## config.mk

```make
export PLATFORM = asap7
export DESIGN_NAME = sky130_fd_io__lvclamp_ctrl_flat
export DESIGN_NICKNAME = d
export VERILOG_FILES = /design/src/rtl/sky130_fd_io__lvclamp_ctrl_if.sv /design/src/rtl/sky130_fd_io__lvclamp_ctrl.sv /design/src/flat_wrapper.sv
export SDC_FILE = /design/constraint.sdc
export NUM_CORES = 1
export LEC_CHECK = 0
export BUFFER_PORTS_ARGS = -buffer_cell BUFx3_ASAP7_75t_R
export CAP_MARGIN = 20
export CORE_MARGIN = 1
export CORE_UTILIZATION = 50
export CORNER = TC
export CTS_CLUSTER_SIZE = 14
export DETAILED_ROUTE_END_ITERATION = 8
export HOLD_SLACK_MARGIN = 8.0
export PLACE_DENSITY = 0.77
export SETUP_SLACK_MARGIN = 30.0
export SYNTH_ARGS = -nofsm -noshare
export SYNTH_HDL_FRONTEND = slang
export SYNTH_SLANG_ARGS = --single-unit
```

## constraint.sdc

```tcl
# times in ps, capacitances in fF
create_clock -name clk -period 400 [get_ports clk]
set_clock_uncertainty 5 [all_clocks]
set_input_delay 20 -clock clk [delete_from_list [all_inputs] [get_ports clk]]
set_output_delay 20 -clock clk [all_outputs]
set_load 2 [all_outputs]
```

## src/rtl/sky130_fd_io__lvclamp_ctrl_if.sv

```systemverilog
// LV clamp controller bus: detector/test inputs and clamp gate outputs.
// master drives the event side, slave is the controller.
interface sky130_fd_io__lvclamp_ctrl_if #(
  parameter int NCH    = 4,
  parameter int HOLD_W = 8,
  parameter int CNT_W  = 8
);
  logic [NCH-1:0]       trig;
  logic [NCH-1:0]       mask;
  logic [NCH-1:0]       force_en;
  logic [HOLD_W-1:0]    hold_len;
  logic                 clr_cnt;
  logic [NCH-1:0]       clamp_en;
  logic [NCH-1:0]       cooling;
  logic                 any_active;
  logic [NCH*CNT_W-1:0] evt_cnt;

  modport master (
    output trig, mask, force_en, hold_len, clr_cnt,
    input  clamp_en, cooling, any_active, evt_cnt
  );

  modport slave (
    input  trig, mask, force_en, hold_len, clr_cnt,
    output clamp_en, cooling, any_active, evt_cnt
  );
endinterface

```

## src/rtl/sky130_fd_io__lvclamp_ctrl.sv

```systemverilog
// Multi-channel LV ESD clamp controller: debounce, hold with
// retrigger, cool-down and saturating per-channel event counters.
module sky130_fd_io__lvclamp_ctrl #(
  parameter int NCH      = 4,
  parameter int DEB_CYC  = 3,
  parameter int HOLD_W   = 8,
  parameter int COOL_CYC = 4,
  parameter int CNT_W    = 8
) (
  input logic clk,
  input logic rst_n,
  sky130_fd_io__lvclamp_ctrl_if.slave bus
);
  localparam int QW = $clog2(DEB_CYC);
  localparam int CW = $clog2(COOL_CYC + 1);
  localparam logic [QW-1:0] Q_ONE  = QW'(1);
  localparam logic [QW-1:0] Q_LAST = QW'(DEB_CYC - 1);
  localparam logic [HOLD_W-1:0] H_ONE = HOLD_W'(1);
  localparam logic [CW-1:0] C_ONE  = CW'(1);
  localparam logic [CW-1:0] C_LOAD = CW'(COOL_CYC);
  localparam logic [CNT_W-1:0] N_ONE = CNT_W'(1);

  typedef enum logic [1:0] {
    S_IDLE,
    S_QUAL,
    S_HOLD,
    S_COOL
  } st_t;

  logic [HOLD_W-1:0] h_load;
  logic [NCH-1:0]    nxt_hold;
  logic [NCH-1:0]    nxt_cool;
  logic [NCH-1:0]    clamp_n;
  logic [NCH-1:0]    clamp_q;
  logic [NCH-1:0]    cool_q;
  logic              any_q;

  // a zero hold length still gives a one-cycle clamp
  assign h_load = (bus.hold_len == '0) ? H_ONE : bus.hold_len;

  for (genvar i = 0; i < NCH; i++) begin : g_ch
    st_t               st;
    st_t               st_n;
    logic [QW-1:0]     q;
    logic [QW-1:0]     q_n;
    logic [HOLD_W-1:0] h;
    logic [HOLD_W-1:0] h_n;
    logic [CW-1:0]     c;
    logic [CW-1:0]     c_n;
    logic [CNT_W-1:0]  cnt;
    logic              go;

    always_ff @(posedge clk) begin
      if (!rst_n) begin
        st <= S_IDLE;
        q  <= '0;
        h  <= '0;
        c  <= '0;
      end else begin
        st <= st_n;
        q  <= q_n;
        h  <= h_n;
        c  <= c_n;
      end
    end

    always_comb begin
      st_n = st;
      q_n  = q;
      h_n  = h;
      c_n  = c;
      go   = 1'b0;
      unique case (st)
        S_IDLE: begin
          if (bus.trig[i] && !bus.mask[i]) begin
            st_n = S_QUAL;
            q_n  = Q_ONE;
          end
        end
        S_QUAL: begin
          if (!bus.trig[i] || bus.mask[i]) begin
            st_n = S_IDLE;
            q_n  = '0;
          end else if (q == Q_LAST) begin
            st_n = S_HOLD;
            h_n  = h_load;
            q_n  = '0;
            go   = 1'b1;
          end else begin
            q_n = q + Q_ONE;
          end
        end
        S_HOLD: begin
          if (bus.trig[i]) begin
            h_n = h_load;
          end else if (h == H_ONE) begin
            st_n = S_COOL;
            c_n  = C_LOAD;
          end else begin
            h_n = h - H_ONE;
          end
        end
        S_COOL: begin
          if (c == C_ONE) begin
            st_n = S_IDLE;
          end else begin
            c_n = c - C_ONE;
          end
        end
        default: st_n = S_IDLE;
      endcase
    end

    // a clear on the same edge as an event keeps that event
    always_ff @(posedge clk) begin
      if (!rst_n) begin
        cnt <= '0;
      end else if (bus.clr_cnt) begin
        cnt <= go ? N_ONE : '0;
      end else if (go && cnt != '1) begin
        cnt <= cnt + N_ONE;
      end
    end

    assign nxt_hold[i] = (st_n == S_HOLD);
    assign nxt_cool[i] = (st_n == S_COOL);
    assign bus.evt_cnt[i*CNT_W +: CNT_W] = cnt;
  end

  assign clamp_n = nxt_hold | bus.force_en;

  always_ff @(posedge clk) begin
    if (!rst_n) begin
      clamp_q <= '0;
      cool_q  <= '0;
      any_q   <= 1'b0;
    end else begin
      clamp_q <= clamp_n;
      cool_q  <= nxt_cool;
      any_q   <= |clamp_n;
    end
  end

  assign bus.clamp_en   = clamp_q;
  assign bus.cooling    = cool_q;
  assign bus.any_active = any_q;
endmodule

```

## src/flat_wrapper.sv

```systemverilog
// flat-port wrapper written by rule: the top's interface ports become plain ports
module sky130_fd_io__lvclamp_ctrl_flat 
#(
  parameter int NCH      = 4,
  parameter int DEB_CYC  = 3,
  parameter int HOLD_W   = 8,
  parameter int COOL_CYC = 4,
  parameter int CNT_W    = 8
)
  (clk, rst_n, bus_trig, bus_mask, bus_force_en, bus_hold_len, bus_clr_cnt, bus_clamp_en, bus_cooling, bus_any_active, bus_evt_cnt);
  sky130_fd_io__lvclamp_ctrl_if #(.NCH(NCH), .HOLD_W(HOLD_W), .CNT_W(CNT_W)) bus_i ();
  input logic clk;
  input logic rst_n;
  input wire logic [$bits(bus_i.trig)-1:0] bus_trig;
  input wire logic [$bits(bus_i.mask)-1:0] bus_mask;
  input wire logic [$bits(bus_i.force_en)-1:0] bus_force_en;
  input wire logic [$bits(bus_i.hold_len)-1:0] bus_hold_len;
  input wire logic [$bits(bus_i.clr_cnt)-1:0] bus_clr_cnt;
  output wire logic [$bits(bus_i.clamp_en)-1:0] bus_clamp_en;
  output wire logic [$bits(bus_i.cooling)-1:0] bus_cooling;
  output wire logic [$bits(bus_i.any_active)-1:0] bus_any_active;
  output wire logic [$bits(bus_i.evt_cnt)-1:0] bus_evt_cnt;
  assign bus_i.trig = bus_trig;
  assign bus_i.mask = bus_mask;
  assign bus_i.force_en = bus_force_en;
  assign bus_i.hold_len = bus_hold_len;
  assign bus_i.clr_cnt = bus_clr_cnt;
  assign bus_clamp_en = bus_i.clamp_en;
  assign bus_cooling = bus_i.cooling;
  assign bus_any_active = bus_i.any_active;
  assign bus_evt_cnt = bus_i.evt_cnt;
  sky130_fd_io__lvclamp_ctrl #(.NCH(NCH), .DEB_CYC(DEB_CYC), .HOLD_W(HOLD_W), .COOL_CYC(COOL_CYC), .CNT_W(CNT_W)) u_core (.clk(clk), .rst_n(rst_n), .bus(bus_i));
endmodule
```

==> results by group, run 1 <==
Critical path
  – Worst Path Required: 449 ps
  – R2R depth: 6
  – Crit path arrival time: about 370 ps
  – End point of the critical path: u_core.g_ch[0].h[7]$_SDFFE_PN0P_
  – Crit start category: flip-flop
  – R2r endpoint: u_core.g_ch[0].h[7]$_SDFFE_PN0P_
  – Worst setup path category: flip-flop to flip-flop
  – Flop2flop setup slack: roughly 75 ps
  – CP max FO: 14
  – Crit Reg-Reg Startpoint: u_core.g_ch[0].h[2]$_SDFFE_PN0P_
  – Crit path launch: u_core.g_ch[0].h[2]$_SDFFE_PN0P_
  – Crit. End Element: flip-flop

Routing
  – Number of routed nets with antenna violations: 0
  – Via-per-instance ratio: 7.08
  – Drt drc: 0
  – Total Routed Length: between 1500 and 2000 microns
  – Wire length on M3: around 720 microns
  – Detail Route M4 WL: approximately 150 microns
  – Vias: approximately 6000
  – Drt first pass iters: 4
  – WL M2: roughly 610 microns
  – Uppermost routed layer: M5
  – Initial DRC count: 94
  – DR WL/cell: around 1.8 microns

Global route
  – Gr usage total: 0.0882
  – Vias in the first global route: 5517
  – Global route overflow: 0
  – Largest net degree at the start of global routing: 50
  – First-pass GRT wire length: 2500 microns

Synth
  – Compound-cell area share of the yosys netlist: 0.237
  – Syn avg cell area: ~0.12 sq um
  – Adder-Cell Fraction of Synth Area: 0
  – XOR/XNOR Fraction of Synth Area: 0.0223
  – Largest family of logic cells by synthesized area: simple AND/OR/NAND/NOR gates
  – Synthesized instance count: approximately 650
  – Register bit total from synthesis: ~100
  – Simple-gate share of the synthesized area: 0.287
  – Mapped Nets: between 600 and 700
  – Synth warn: 1
  – Synth cell types: 34
  – Synth Cell Area: about 80 sq um
  – Sequential area share after synthesis: 0.372

Floorplan
  – Initial Util: 0.509
  – Die width: 14.6 microns
  – Die height: 14.6 microns
  – Core Region: 156 sq um
  – Row cnt: 46
  – Die area: 213 sq um
  – I/O pins: 64

Cells and area
  – Fillers: around 800
  – Most common cell after layout, fill and taps aside: DFFHQNx1
  – P&R area growth vs syn: 13.3%
  – Fin util: 0.577
  – Post-layout instance area: 89.8 sq um
  – Ant. Diodes: 0
  – Final nets: about 760
  – Share of layout cells above drive strength 1: 0.330
  – Most frequent cells in the layout: DFFHQNx1, INVx1, BUFx3, AND3x1, AND2x2
  – Finished Layout Cells: roughly 840

STA
  – Worst-Margin Slew: ~140 ps
  – Slew HR: 0.556
  – Final hold vios: 0
  – Max Slew Vio Count: 0
  – Tmin final: about 320 ps
  – Fmax: between 3000 and 4000 MHz
  – RSZ-0062 raised after global routing: no
  – TNS Setup: 0 ps
  – Final period util: 0.812
  – Setup violators final: 0

CTS
  – CTS tree: built
  – H-tree depth: 3
  – Post-CTS Setup Inserts: 0
  – CTS Buffer Depth: 2
  – Root Buffer: BUFx4
  – Sink Count: 101
  – Num CTS Buffers: 9
  – Worst skew pair latency: between 60 and 70 ps
  – Worst-path clk slew: ~29 ps

Placed design
  – Post-Place Cell Area: 85.3 sq um
  – # port buffers: between 60 and 70
  – Gpl congestion: 0.558
  – Post-placement cell count: approximately 780
  – HPWL Detailed: 1080 microns

Job
  – Max-cap violations: 0

Power and ir drop
  – Power consumption: between 500 and 600 uW
  – Peak VDD IR: around 2.3 mV
  – LEAKAGE: between 80 and 90 nW
  – Pwr/cell area: between 5000 and 6000 nW/um^2

Min path
  – Hold Crit Class: primary input to flip-flop

Run status
  – Status: finished clean
## sequential cells by signal, summed over array words and instances (netlist names)
signal	cells
u_core.g_ch.h	32
u_core.bus.any_active	1
u_core.g_ch.cnt	32
u_core.g_ch.c	12
u_core.g_ch.st	8
u_core.bus.clamp_en	4
u_core.g_ch.q	8
u_core.bus.cooling	4
## routing by layer
metal / vias up / global-route usage
M1: 2420 / -
M2: 3146 / 0.208
M3: 312 / 0.174
M4: 30 / 0.0254
M5: 0 / 0.0224
M6: 0 / 0
M7: - / 0
## area by class of cell
type,instances,area (sq um),share of cell area
clock buffer,15,1.62,0.0180
inverter,93,4.11,0.0458
timing repair buffer,105,8.62,0.0960
multi-input combinational,429,43.3,0.482
tap,92,2.68,0.0299
sequential,101,29.5,0.328
## through the flow
step | worst slack, ps | hold WS [ps]
after global routing | 63.5 | 8.93
after global placement | 83.1 | 42.9
after floorplan | 95.6 | 25.9
after CTS | 76.9 | 8.04
final | 75.1 | 9.87
after detailed placement | 77.0 | 42.9
## cells by family after synthesis
| kind of cell | Yosys count |
|---|---|
| AND/OR/NAND/NOR | 248 |
| buffers and inverters | 122 |
| flip-flops | 101 |
| XOR/XNOR | 11 |
| AO/OA/AOI/OAI | 170 |
## power breakdown
group          switching [mW]  internal [mW]  total (mW)
combinational          0.0194         0.0176      0.0371
clock                  0.0939         0.0697       0.164
sequential            0.00195          0.299       0.301
total                   0.115          0.386       0.501
## worst max-delay path, cell delays in order (launching register included)
cell,delay [ps]
DFFHQNx1,68
AND4x1,40
AND5x1,49
OAI22x1,46
OA211x2,65
OAI22x1,14
AND2x2,24
## worst min path at each step
stage          depth (start not counted)       startpoint                           endpoint  slack (ps)
6_report                               4  bus_force_en[2]   u_core.bus.any_active$_SDFF_PN0_          10
5_1_grt                                4      bus_mask[0]    u_core.g_ch[0].st[1]$_SDFF_PN0_           9
4_1_cts                                4      bus_mask[0]    u_core.g_ch[0].st[1]$_SDFF_PN0_           8
3_5_place_dp                           2  bus_force_en[1]  u_core.bus.clamp_en[1]$_SDFF_PN0_          43
3_3_place_gp                           2  bus_force_en[1]  u_core.bus.clamp_en[1]$_SDFF_PN0_          43
2_1_floorplan                          1  bus_force_en[0]  u_core.bus.clamp_en[0]$_SDFF_PN0_          26
## repair_timing
item,CTS,global route
resized for setup,0,0
setup endpoints to repair,0,0
hold buffers,38,1
hold endpoints to repair,43,1
## synth_stat cells
cell type,instances,share of area
AO21x1,42,0.046
OR3x1,32,0.035
INVx3,1,0.00092
OR5x1,3,0.0044
AND3x2,1,0.0013
NOR2x1,21,0.023
NAND3x1,3,0.0061
AND5x1,3,0.0044
BUFx12f,1,0.0033
NAND2x1,37,0.041
BUFx2,25,0.023
AO32x1,7,0.010
AND2x4,1,0.0018
BUFx3,3,0.0033
INVx1,91,0.050
AOI211x1,3,0.0066
XNOR2x2,11,0.022
INVx2,1,0.00074
OAI21x1,28,0.041
AND2x2,47,0.052
OR4x1,23,0.030
AOI21x1,22,0.032
OA21x2,32,0.041
AND4x1,15,0.019
OR2x2,12,0.013
AND3x1,49,0.054
AO221x1,4,0.0074
DFFHQNx1,101,0.37
AO22x1,9,0.015
OA22x2,1,0.0018
OA211x2,17,0.025
AOI221x1,1,0.0026
OR5x2,1,0.0017
OAI22x1,4,0.0074
(Power assumes the default switching activity.)
==> inputs of run 2 (changes only) <==
==> constraint.sdc (replaced) <==
# times in ps, capacitances in fF
create_clock -name clk -period 310 [get_ports clk]
set_clock_uncertainty 5 [all_clocks]
set_input_delay 15.5 -clock clk [delete_from_list [all_inputs] [get_ports clk]]
set_output_delay 15.5 -clock clk [all_outputs]
set_load 2 [all_outputs]
==> results by group, run 2 (same netlist as run 1, synthesis figures left out) <==
Critical path
  – Slowest CP cell: DFFHQNx1
  – Worst setup path category: flip-flop to flip-flop
  – CP cell instances: INVx3 > OR3x1 > OR5x2 > AND2x6 > OR4x1 > OA21x2
  – Crit start category: flip-flop
  – Crit path buffers/inverters: 1
  – Worst Path Required: approximately 370 ps
  – CP max FO: 6
  – Crit. End Element: flip-flop
  – Crit path max-delay family: simple AND/OR/NAND/NOR gates
  – Slowest Stage Delay on Critical Path: between 60 and 70 ps
  – Crit path arrival time: approximately 340 ps

STA
  – Setup violators final: 0
  – RSZ-0062 raised after global routing: yes
  – Tmin final: between 200 and 300 ps
  – Final hold vios: 0
  – Final period util: 0.899
  – Slew HR: 0.550
  – TNS Setup: 0 ps
  – Fmax: ~3600 MHz
  – Max Slew Vio Count: 0
  – Worst-Margin Slew: between 100 and 150 ps

CTS
  – Num CTS Buffers: 9
  – H-tree depth: 3
  – Worst-path clk slew: approximately 27 ps
  – CTS Buffer Depth: 2
  – Sink Count: ~100
  – Worst skew pair latency: around 66 ps
  – Root Buffer: BUFx4
  – CTS tree: built

Floorplan
  – Die area: between 200 and 250 sq um
  – Die width: ~15 microns
  – Row cnt: 46
  – Initial Util: 0.509
  – Die height: around 15 microns
  – Core Region: around 160 sq um
  – I/O pins: 64

Cells and area
  – Largest regs: u_core.g_ch.cnt x32, u_core.g_ch.h x32, u_core.g_ch.c x12
  – Share of layout cells above drive strength 1: 0.382
  – P&R area growth vs syn: 19.2%
  – Ant. Diodes: 0
  – Most common cell after layout, fill and taps aside: BUFx3
  – Final nets: around 800
  – Most frequent cells in the layout: BUFx3, DFFHQNx1, INVx1, AND2x2, AND3x1

Global route
  – Gr usage total: 0.0932
  – First-pass GRT wire length: approximately 2600 microns
  – Vias in the first global route: around 5800
  – Largest net degree at the start of global routing: 52
  – Global route overflow: 0

Routing
  – Initial DRC count: between 150 and 200
  – Total Routed Length: 1630 microns
  – Drt first pass iters: 4
  – Via-per-instance ratio: between 7 and 8
  – Vias: between 6000 and 7000
  – Number of routed nets with antenna violations: 0
  – DR WL/cell: around 1.8 microns
  – Drt drc: 0

Power and ir drop
  – Pwr/cell area: about 7000 nW/um^2
  – LEAKAGE: around 100 nW
  – Peak VDD IR: 2.64 mV
  – Power consumption: ~660 uW

Min path
  – Hold Crit Class: primary input to flip-flop

Job
  – Max-cap violations: 0

Placed design
  – # port buffers: 63
  – HPWL Detailed: around 1100 microns
  – Gpl congestion: ~0.54

Run status
  – Status: finished clean
-- run 2: per-layer routing --
metal  routed length [microns]  track usage  vias to the layer above
M7                           0            0                        -
M6                           0            0                        0
M5                          34       0.0240                        0
M4                         153       0.0262                       34
M3                         812        0.188                      336
M2                         631        0.215                     3319
M1                           -            -                     2517
-- run 2: worst paths after layout --
path	endpoint	startpoint	slack, ps	cells past startpoint
setup / recovery	u_core.bus.any_active$_SDFF_PN0_	u_core.g_ch[1].st[0]$_SDFF_PN0_	31	6
hold reg to reg	u_core.g_ch[2].cnt[7]$_SDFFE_PN0P_	u_core.g_ch[2].cnt[7]$_SDFFE_PN0P_	52	1
setup reg to reg	u_core.bus.any_active$_SDFF_PN0_	u_core.g_ch[1].st[0]$_SDFF_PN0_	31	6
hold / removal	u_core.g_ch[2].h[6]$_SDFFE_PN0P_	bus_hold_len[6]	11	5
-- run 2: what timing repair did --
item / in CTS / in global routing
endpoints found under the hold margin: 55 / 3
cloned: 0 / 1
gates resized for setup: 0 / 12
hold buffers: 41 / 3
setup endpoints to repair: 5 / 23
pin swaps: 1 / 4
setup buffers: 4 / 14
-- run 2: per-stage QoR --
| step | area, sq um | std cells | hold WS, ps | setup slack, ps | utilization |
|---|---|---|---|---|---|
| 2_1_floorplan | 79.3 | 652 | 21.4 | 9.32 | - |
| 3_3_place_gp | 87.6 | 806 | 38.8 | 27.9 | 0.563 |
| 3_5_place_dp | 87.6 | 806 | 38.4 | 25.1 | 0.563 |
| 4_1_cts | 92.6 | 864 | 8.09 | 29.2 | 0.595 |
| 5_1_grt | 94.4 | 882 | 8.14 | 26.1 | 0.607 |
| 6_report | 94.4 | 882 | 10.9 | 31.4 | 0.607 |
-- run 2: final cells by class --
| cell class | instances | area (sq um) |
|---|---|---|
| clock buffers | 13 | 1.65 |
| inverters | 93 | 4.14 |
| flip-flops and latches | 101 | 29.5 |
| multi-input cells | 430 | 43.7 |
| well taps | 92 | 2.68 |
| repair buffers | 153 | 12.8 |
| fillers | 810 | 61.2 |
-- run 2: power by group --
part           switching [mW]  internal [mW]  total, mW
registers             0.00160          0.385      0.387
clock network           0.120         0.0989      0.219
logic                  0.0271         0.0251     0.0523
-- run 2: worst reg2reg max path: stages, from the launching register on --
cell,delay [ps]
DFFHQNx1,70
INVx3,15
OR3x1,32
OR5x2,63
AND2x6,30
OR4x1,38
OA21x2,24
==> inputs of run 3 (changes only) <==
--- a/config.mk
+++ b/config.mk
@@ -13,7 +13,7 @@
 export CTS_CLUSTER_SIZE = 14
 export DETAILED_ROUTE_END_ITERATION = 8
 export HOLD_SLACK_MARGIN = 8.0
-export PLACE_DENSITY = 0.77
+export PLACE_DENSITY = 0.8
 export SETUP_SLACK_MARGIN = 30.0
 export SYNTH_ARGS = -nofsm -noshare
 export SYNTH_HDL_FRONTEND = slang
==> constraint.sdc (replaced) <==
# times in ps, capacitances in fF
create_clock -name clk -period 240 [get_ports clk]
set_clock_uncertainty 5 [all_clocks]
set_input_delay 12 -clock clk [delete_from_list [all_inputs] [get_ports clk]]
set_output_delay 12 -clock clk [all_outputs]
set_load 2 [all_outputs]
==> results by group, run 3 (same netlist as run 1, synthesis figures left out) <==
Run status
  – Status: complete, but fails checks
  – Failing checks: setup timing

Global route
  – Global route overflow: 0
  – Largest net degree at the start of global routing: 42
  – First-pass GRT wire length: 2950 microns
  – Gr usage total: 0.106
  – Vias in the first global route: roughly 6500

Cells and area
  – Post-layout instance area: around 110 sq um
  – Finished Layout Cells: 1013
  – Fillers: between 700 and 800
  – P&R area growth vs syn: 37.8%
  – Largest regs: u_core.g_ch.cnt x32, u_core.g_ch.h x32, u_core.g_ch.c x12
  – Most common cell after layout, fill and taps aside: BUFx3
  – Ant. Diodes: 0
  – Final nets: 940
  – Most frequent cells in the layout: BUFx3, DFFHQNx1, INVx1, AND3x1, BUFx2
  – Share of layout cells above drive strength 1: 0.497

Routing
  – Initial DRC count: 148
  – Vias: just under 7000
  – Drt drc: 0
  – Via-per-instance ratio: 6.87
  – Drt first pass iters: 4
  – DR WL/cell: 1.84 microns
  – Total Routed Length: around 1900 microns
  – Number of routed nets with antenna violations: 0

CTS
  – Num CTS Buffers: 9
  – CTS Buffer Depth: 2
  – H-tree depth: 3
  – Sink Count: 101
  – Root Buffer: BUFx4
  – CTS tree: built
  – Worst-path clk slew: roughly 29 ps
  – Worst skew pair latency: 66 ps

Min path
  – Hold_sp: bus_trig[2]
  – WHS Path Cells: 4
  – Worst Hold End: u_core.g_ch[2].q[0]$_SDFFE_PN0P_
  – Hold Crit Class: primary input to flip-flop

Power and ir drop
  – LEAKAGE: approximately 130 nW
  – Switching Fraction: 0.225
  – Power consumption: about 920 uW
  – Clock power share: 0.366
  – Int Power: just over 700 uW
  – Combinational fraction of design power: 0.090
  – Switch Pwr: around 210 uW
  – Pwr/cell area: around 8400 nW/um^2
  – Peak VDD IR: 4.52 mV
  – Sequential fraction of design power: 0.545

Critical path
  – Crit. End Element: flip-flop
  – R2r endpoint: u_core.bus.any_active$_SDFF_PN0_
  – Crit Reg-Reg Startpoint: u_core.g_ch[1].st[0]$_SDFF_PN0_
  – R2R depth: 6
  – Worst setup path category: flip-flop to flip-flop
  – Crit start category: flip-flop
  – CP max FO: 6
  – Flop2flop setup slack: -33 ps
  – Crit path arrival time: 333 ps
  – Worst Path Required: around 300 ps

STA
  – Tmin final: between 200 and 300 ps
  – Final period util: 1.14
  – Final hold vios: 0
  – TNS Setup: -849 ps
  – Fmax: between 3000 and 4000 MHz
  – RSZ-0062 raised after global routing: yes
  – Slew HR: 0.733
  – Max Slew Vio Count: 0
  – Worst-Margin Slew: about 86 ps
  – Setup violators final: 62
  – Post-route setup slack: -32.8 ps

Floorplan
  – Core Region: around 160 sq um
  – Die area: 213 sq um
  – Row cnt: 46
  – Die width: 14.6 microns
  – I/O pins: 64
  – Die height: 14.6 microns
  – Initial Util: 0.509

Placed design
  – Gpl congestion: roughly 0.55
  – HPWL Detailed: approximately 1200 microns
  – Post-placement cell count: around 900
  – # port buffers: 63
  – Post-Place Cell Area: slightly below 100 sq um

Job
  – Max-cap violations: 0
==> run 3: metrics by stage <==
step            util  hold WS, ps  setup slack (ps)
2_1_floorplan      -         17.7             -60.7
6_report       0.701         11.2             -32.8
5_1_grt        0.701         9.96             -39.2
4_1_cts        0.691         8.20             -32.9
3_3_place_gp   0.624         34.1             -34.6
3_5_place_dp   0.624         34.2             -43.0
==> run 3: worst max path at each step <==
stage,slack [ps],startpoint,cells past startpoint,end
2_1_floorplan,-61,u_core.g_ch[1].st[0]$_SDFF_PN0_,7,u_core.g_ch[1].h[5]$_SDFFE_PN0P_
3_3_place_gp,-35,u_core.g_ch[1].h[4]$_SDFFE_PN0P_,6,u_core.bus.any_active$_SDFF_PN0_
3_5_place_dp,-43,u_core.g_ch[1].h[4]$_SDFFE_PN0P_,6,u_core.bus.any_active$_SDFF_PN0_
4_1_cts,-33,u_core.g_ch[1].st[0]$_SDFF_PN0_,6,u_core.bus.any_active$_SDFF_PN0_
5_1_grt,-39,u_core.g_ch[1].st[0]$_SDFF_PN0_,6,u_core.bus.any_active$_SDFF_PN0_
6_report,-33,u_core.g_ch[1].st[0]$_SDFF_PN0_,6,u_core.bus.any_active$_SDFF_PN0_
==> run 3: repair_timing <==
item                       in CTS  in global routing
hold buffers                   42                  1
pin swaps                      55                 33
cloned                          4                  0
gates resized for setup        39                 18
setup buffers                  36                 11
hold endpoints to repair       58                  1
setup endpoints to repair      89                100
==> run 3: routing by layer <==
| metal | track usage | wire (microns) | vias to the layer above |
|---|---|---|---|
| M1 | - | - | 2780 |
| M2 | 0.238 | 681 | 3718 |
| M3 | 0.223 | 949 | 422 |
| M4 | 0.0224 | 193 | 36 |
| M5 | 0.0271 | 36 | 0 |
| M6 | 0 | 0 | 0 |
| M7 | 0 | 0 | - |
==> run 3: power groups by stage <==
stage | clock, mW | sequential [mW] | combinational [mW]
finish | 0.336 | 0.500 | 0.0824
global route | 0.350 | 0.500 | 0.0859
CTS | 0.337 | 0.500 | 0.0791
detailed placement | 0 | 0.522 | 0.0622
global placement | 0 | 0.522 | 0.0615
floorplan | 0 | 0.522 | 0.0364
==> run 3: cell type report <==
type,instances,area [sq um],share of cell area
multi-input cells,431,45.0,0.413
flip-flops and latches,101,29.5,0.270
repair buffers,281,25.4,0.233
inverters,93,4.39,0.0402
well taps,92,2.68,0.0246
clock buffers,14,2.10,0.0192
clock inverters,1,0.0729,0.000668
==> run 3: critical path, cell delays in order, from the launching register on <==
cell,delay [ps]
DFFHQNx1,72
INVx3,11
OR3x1,33
OR5x2,62
AND2x6,31
OR4x1,33
OA21x2,24
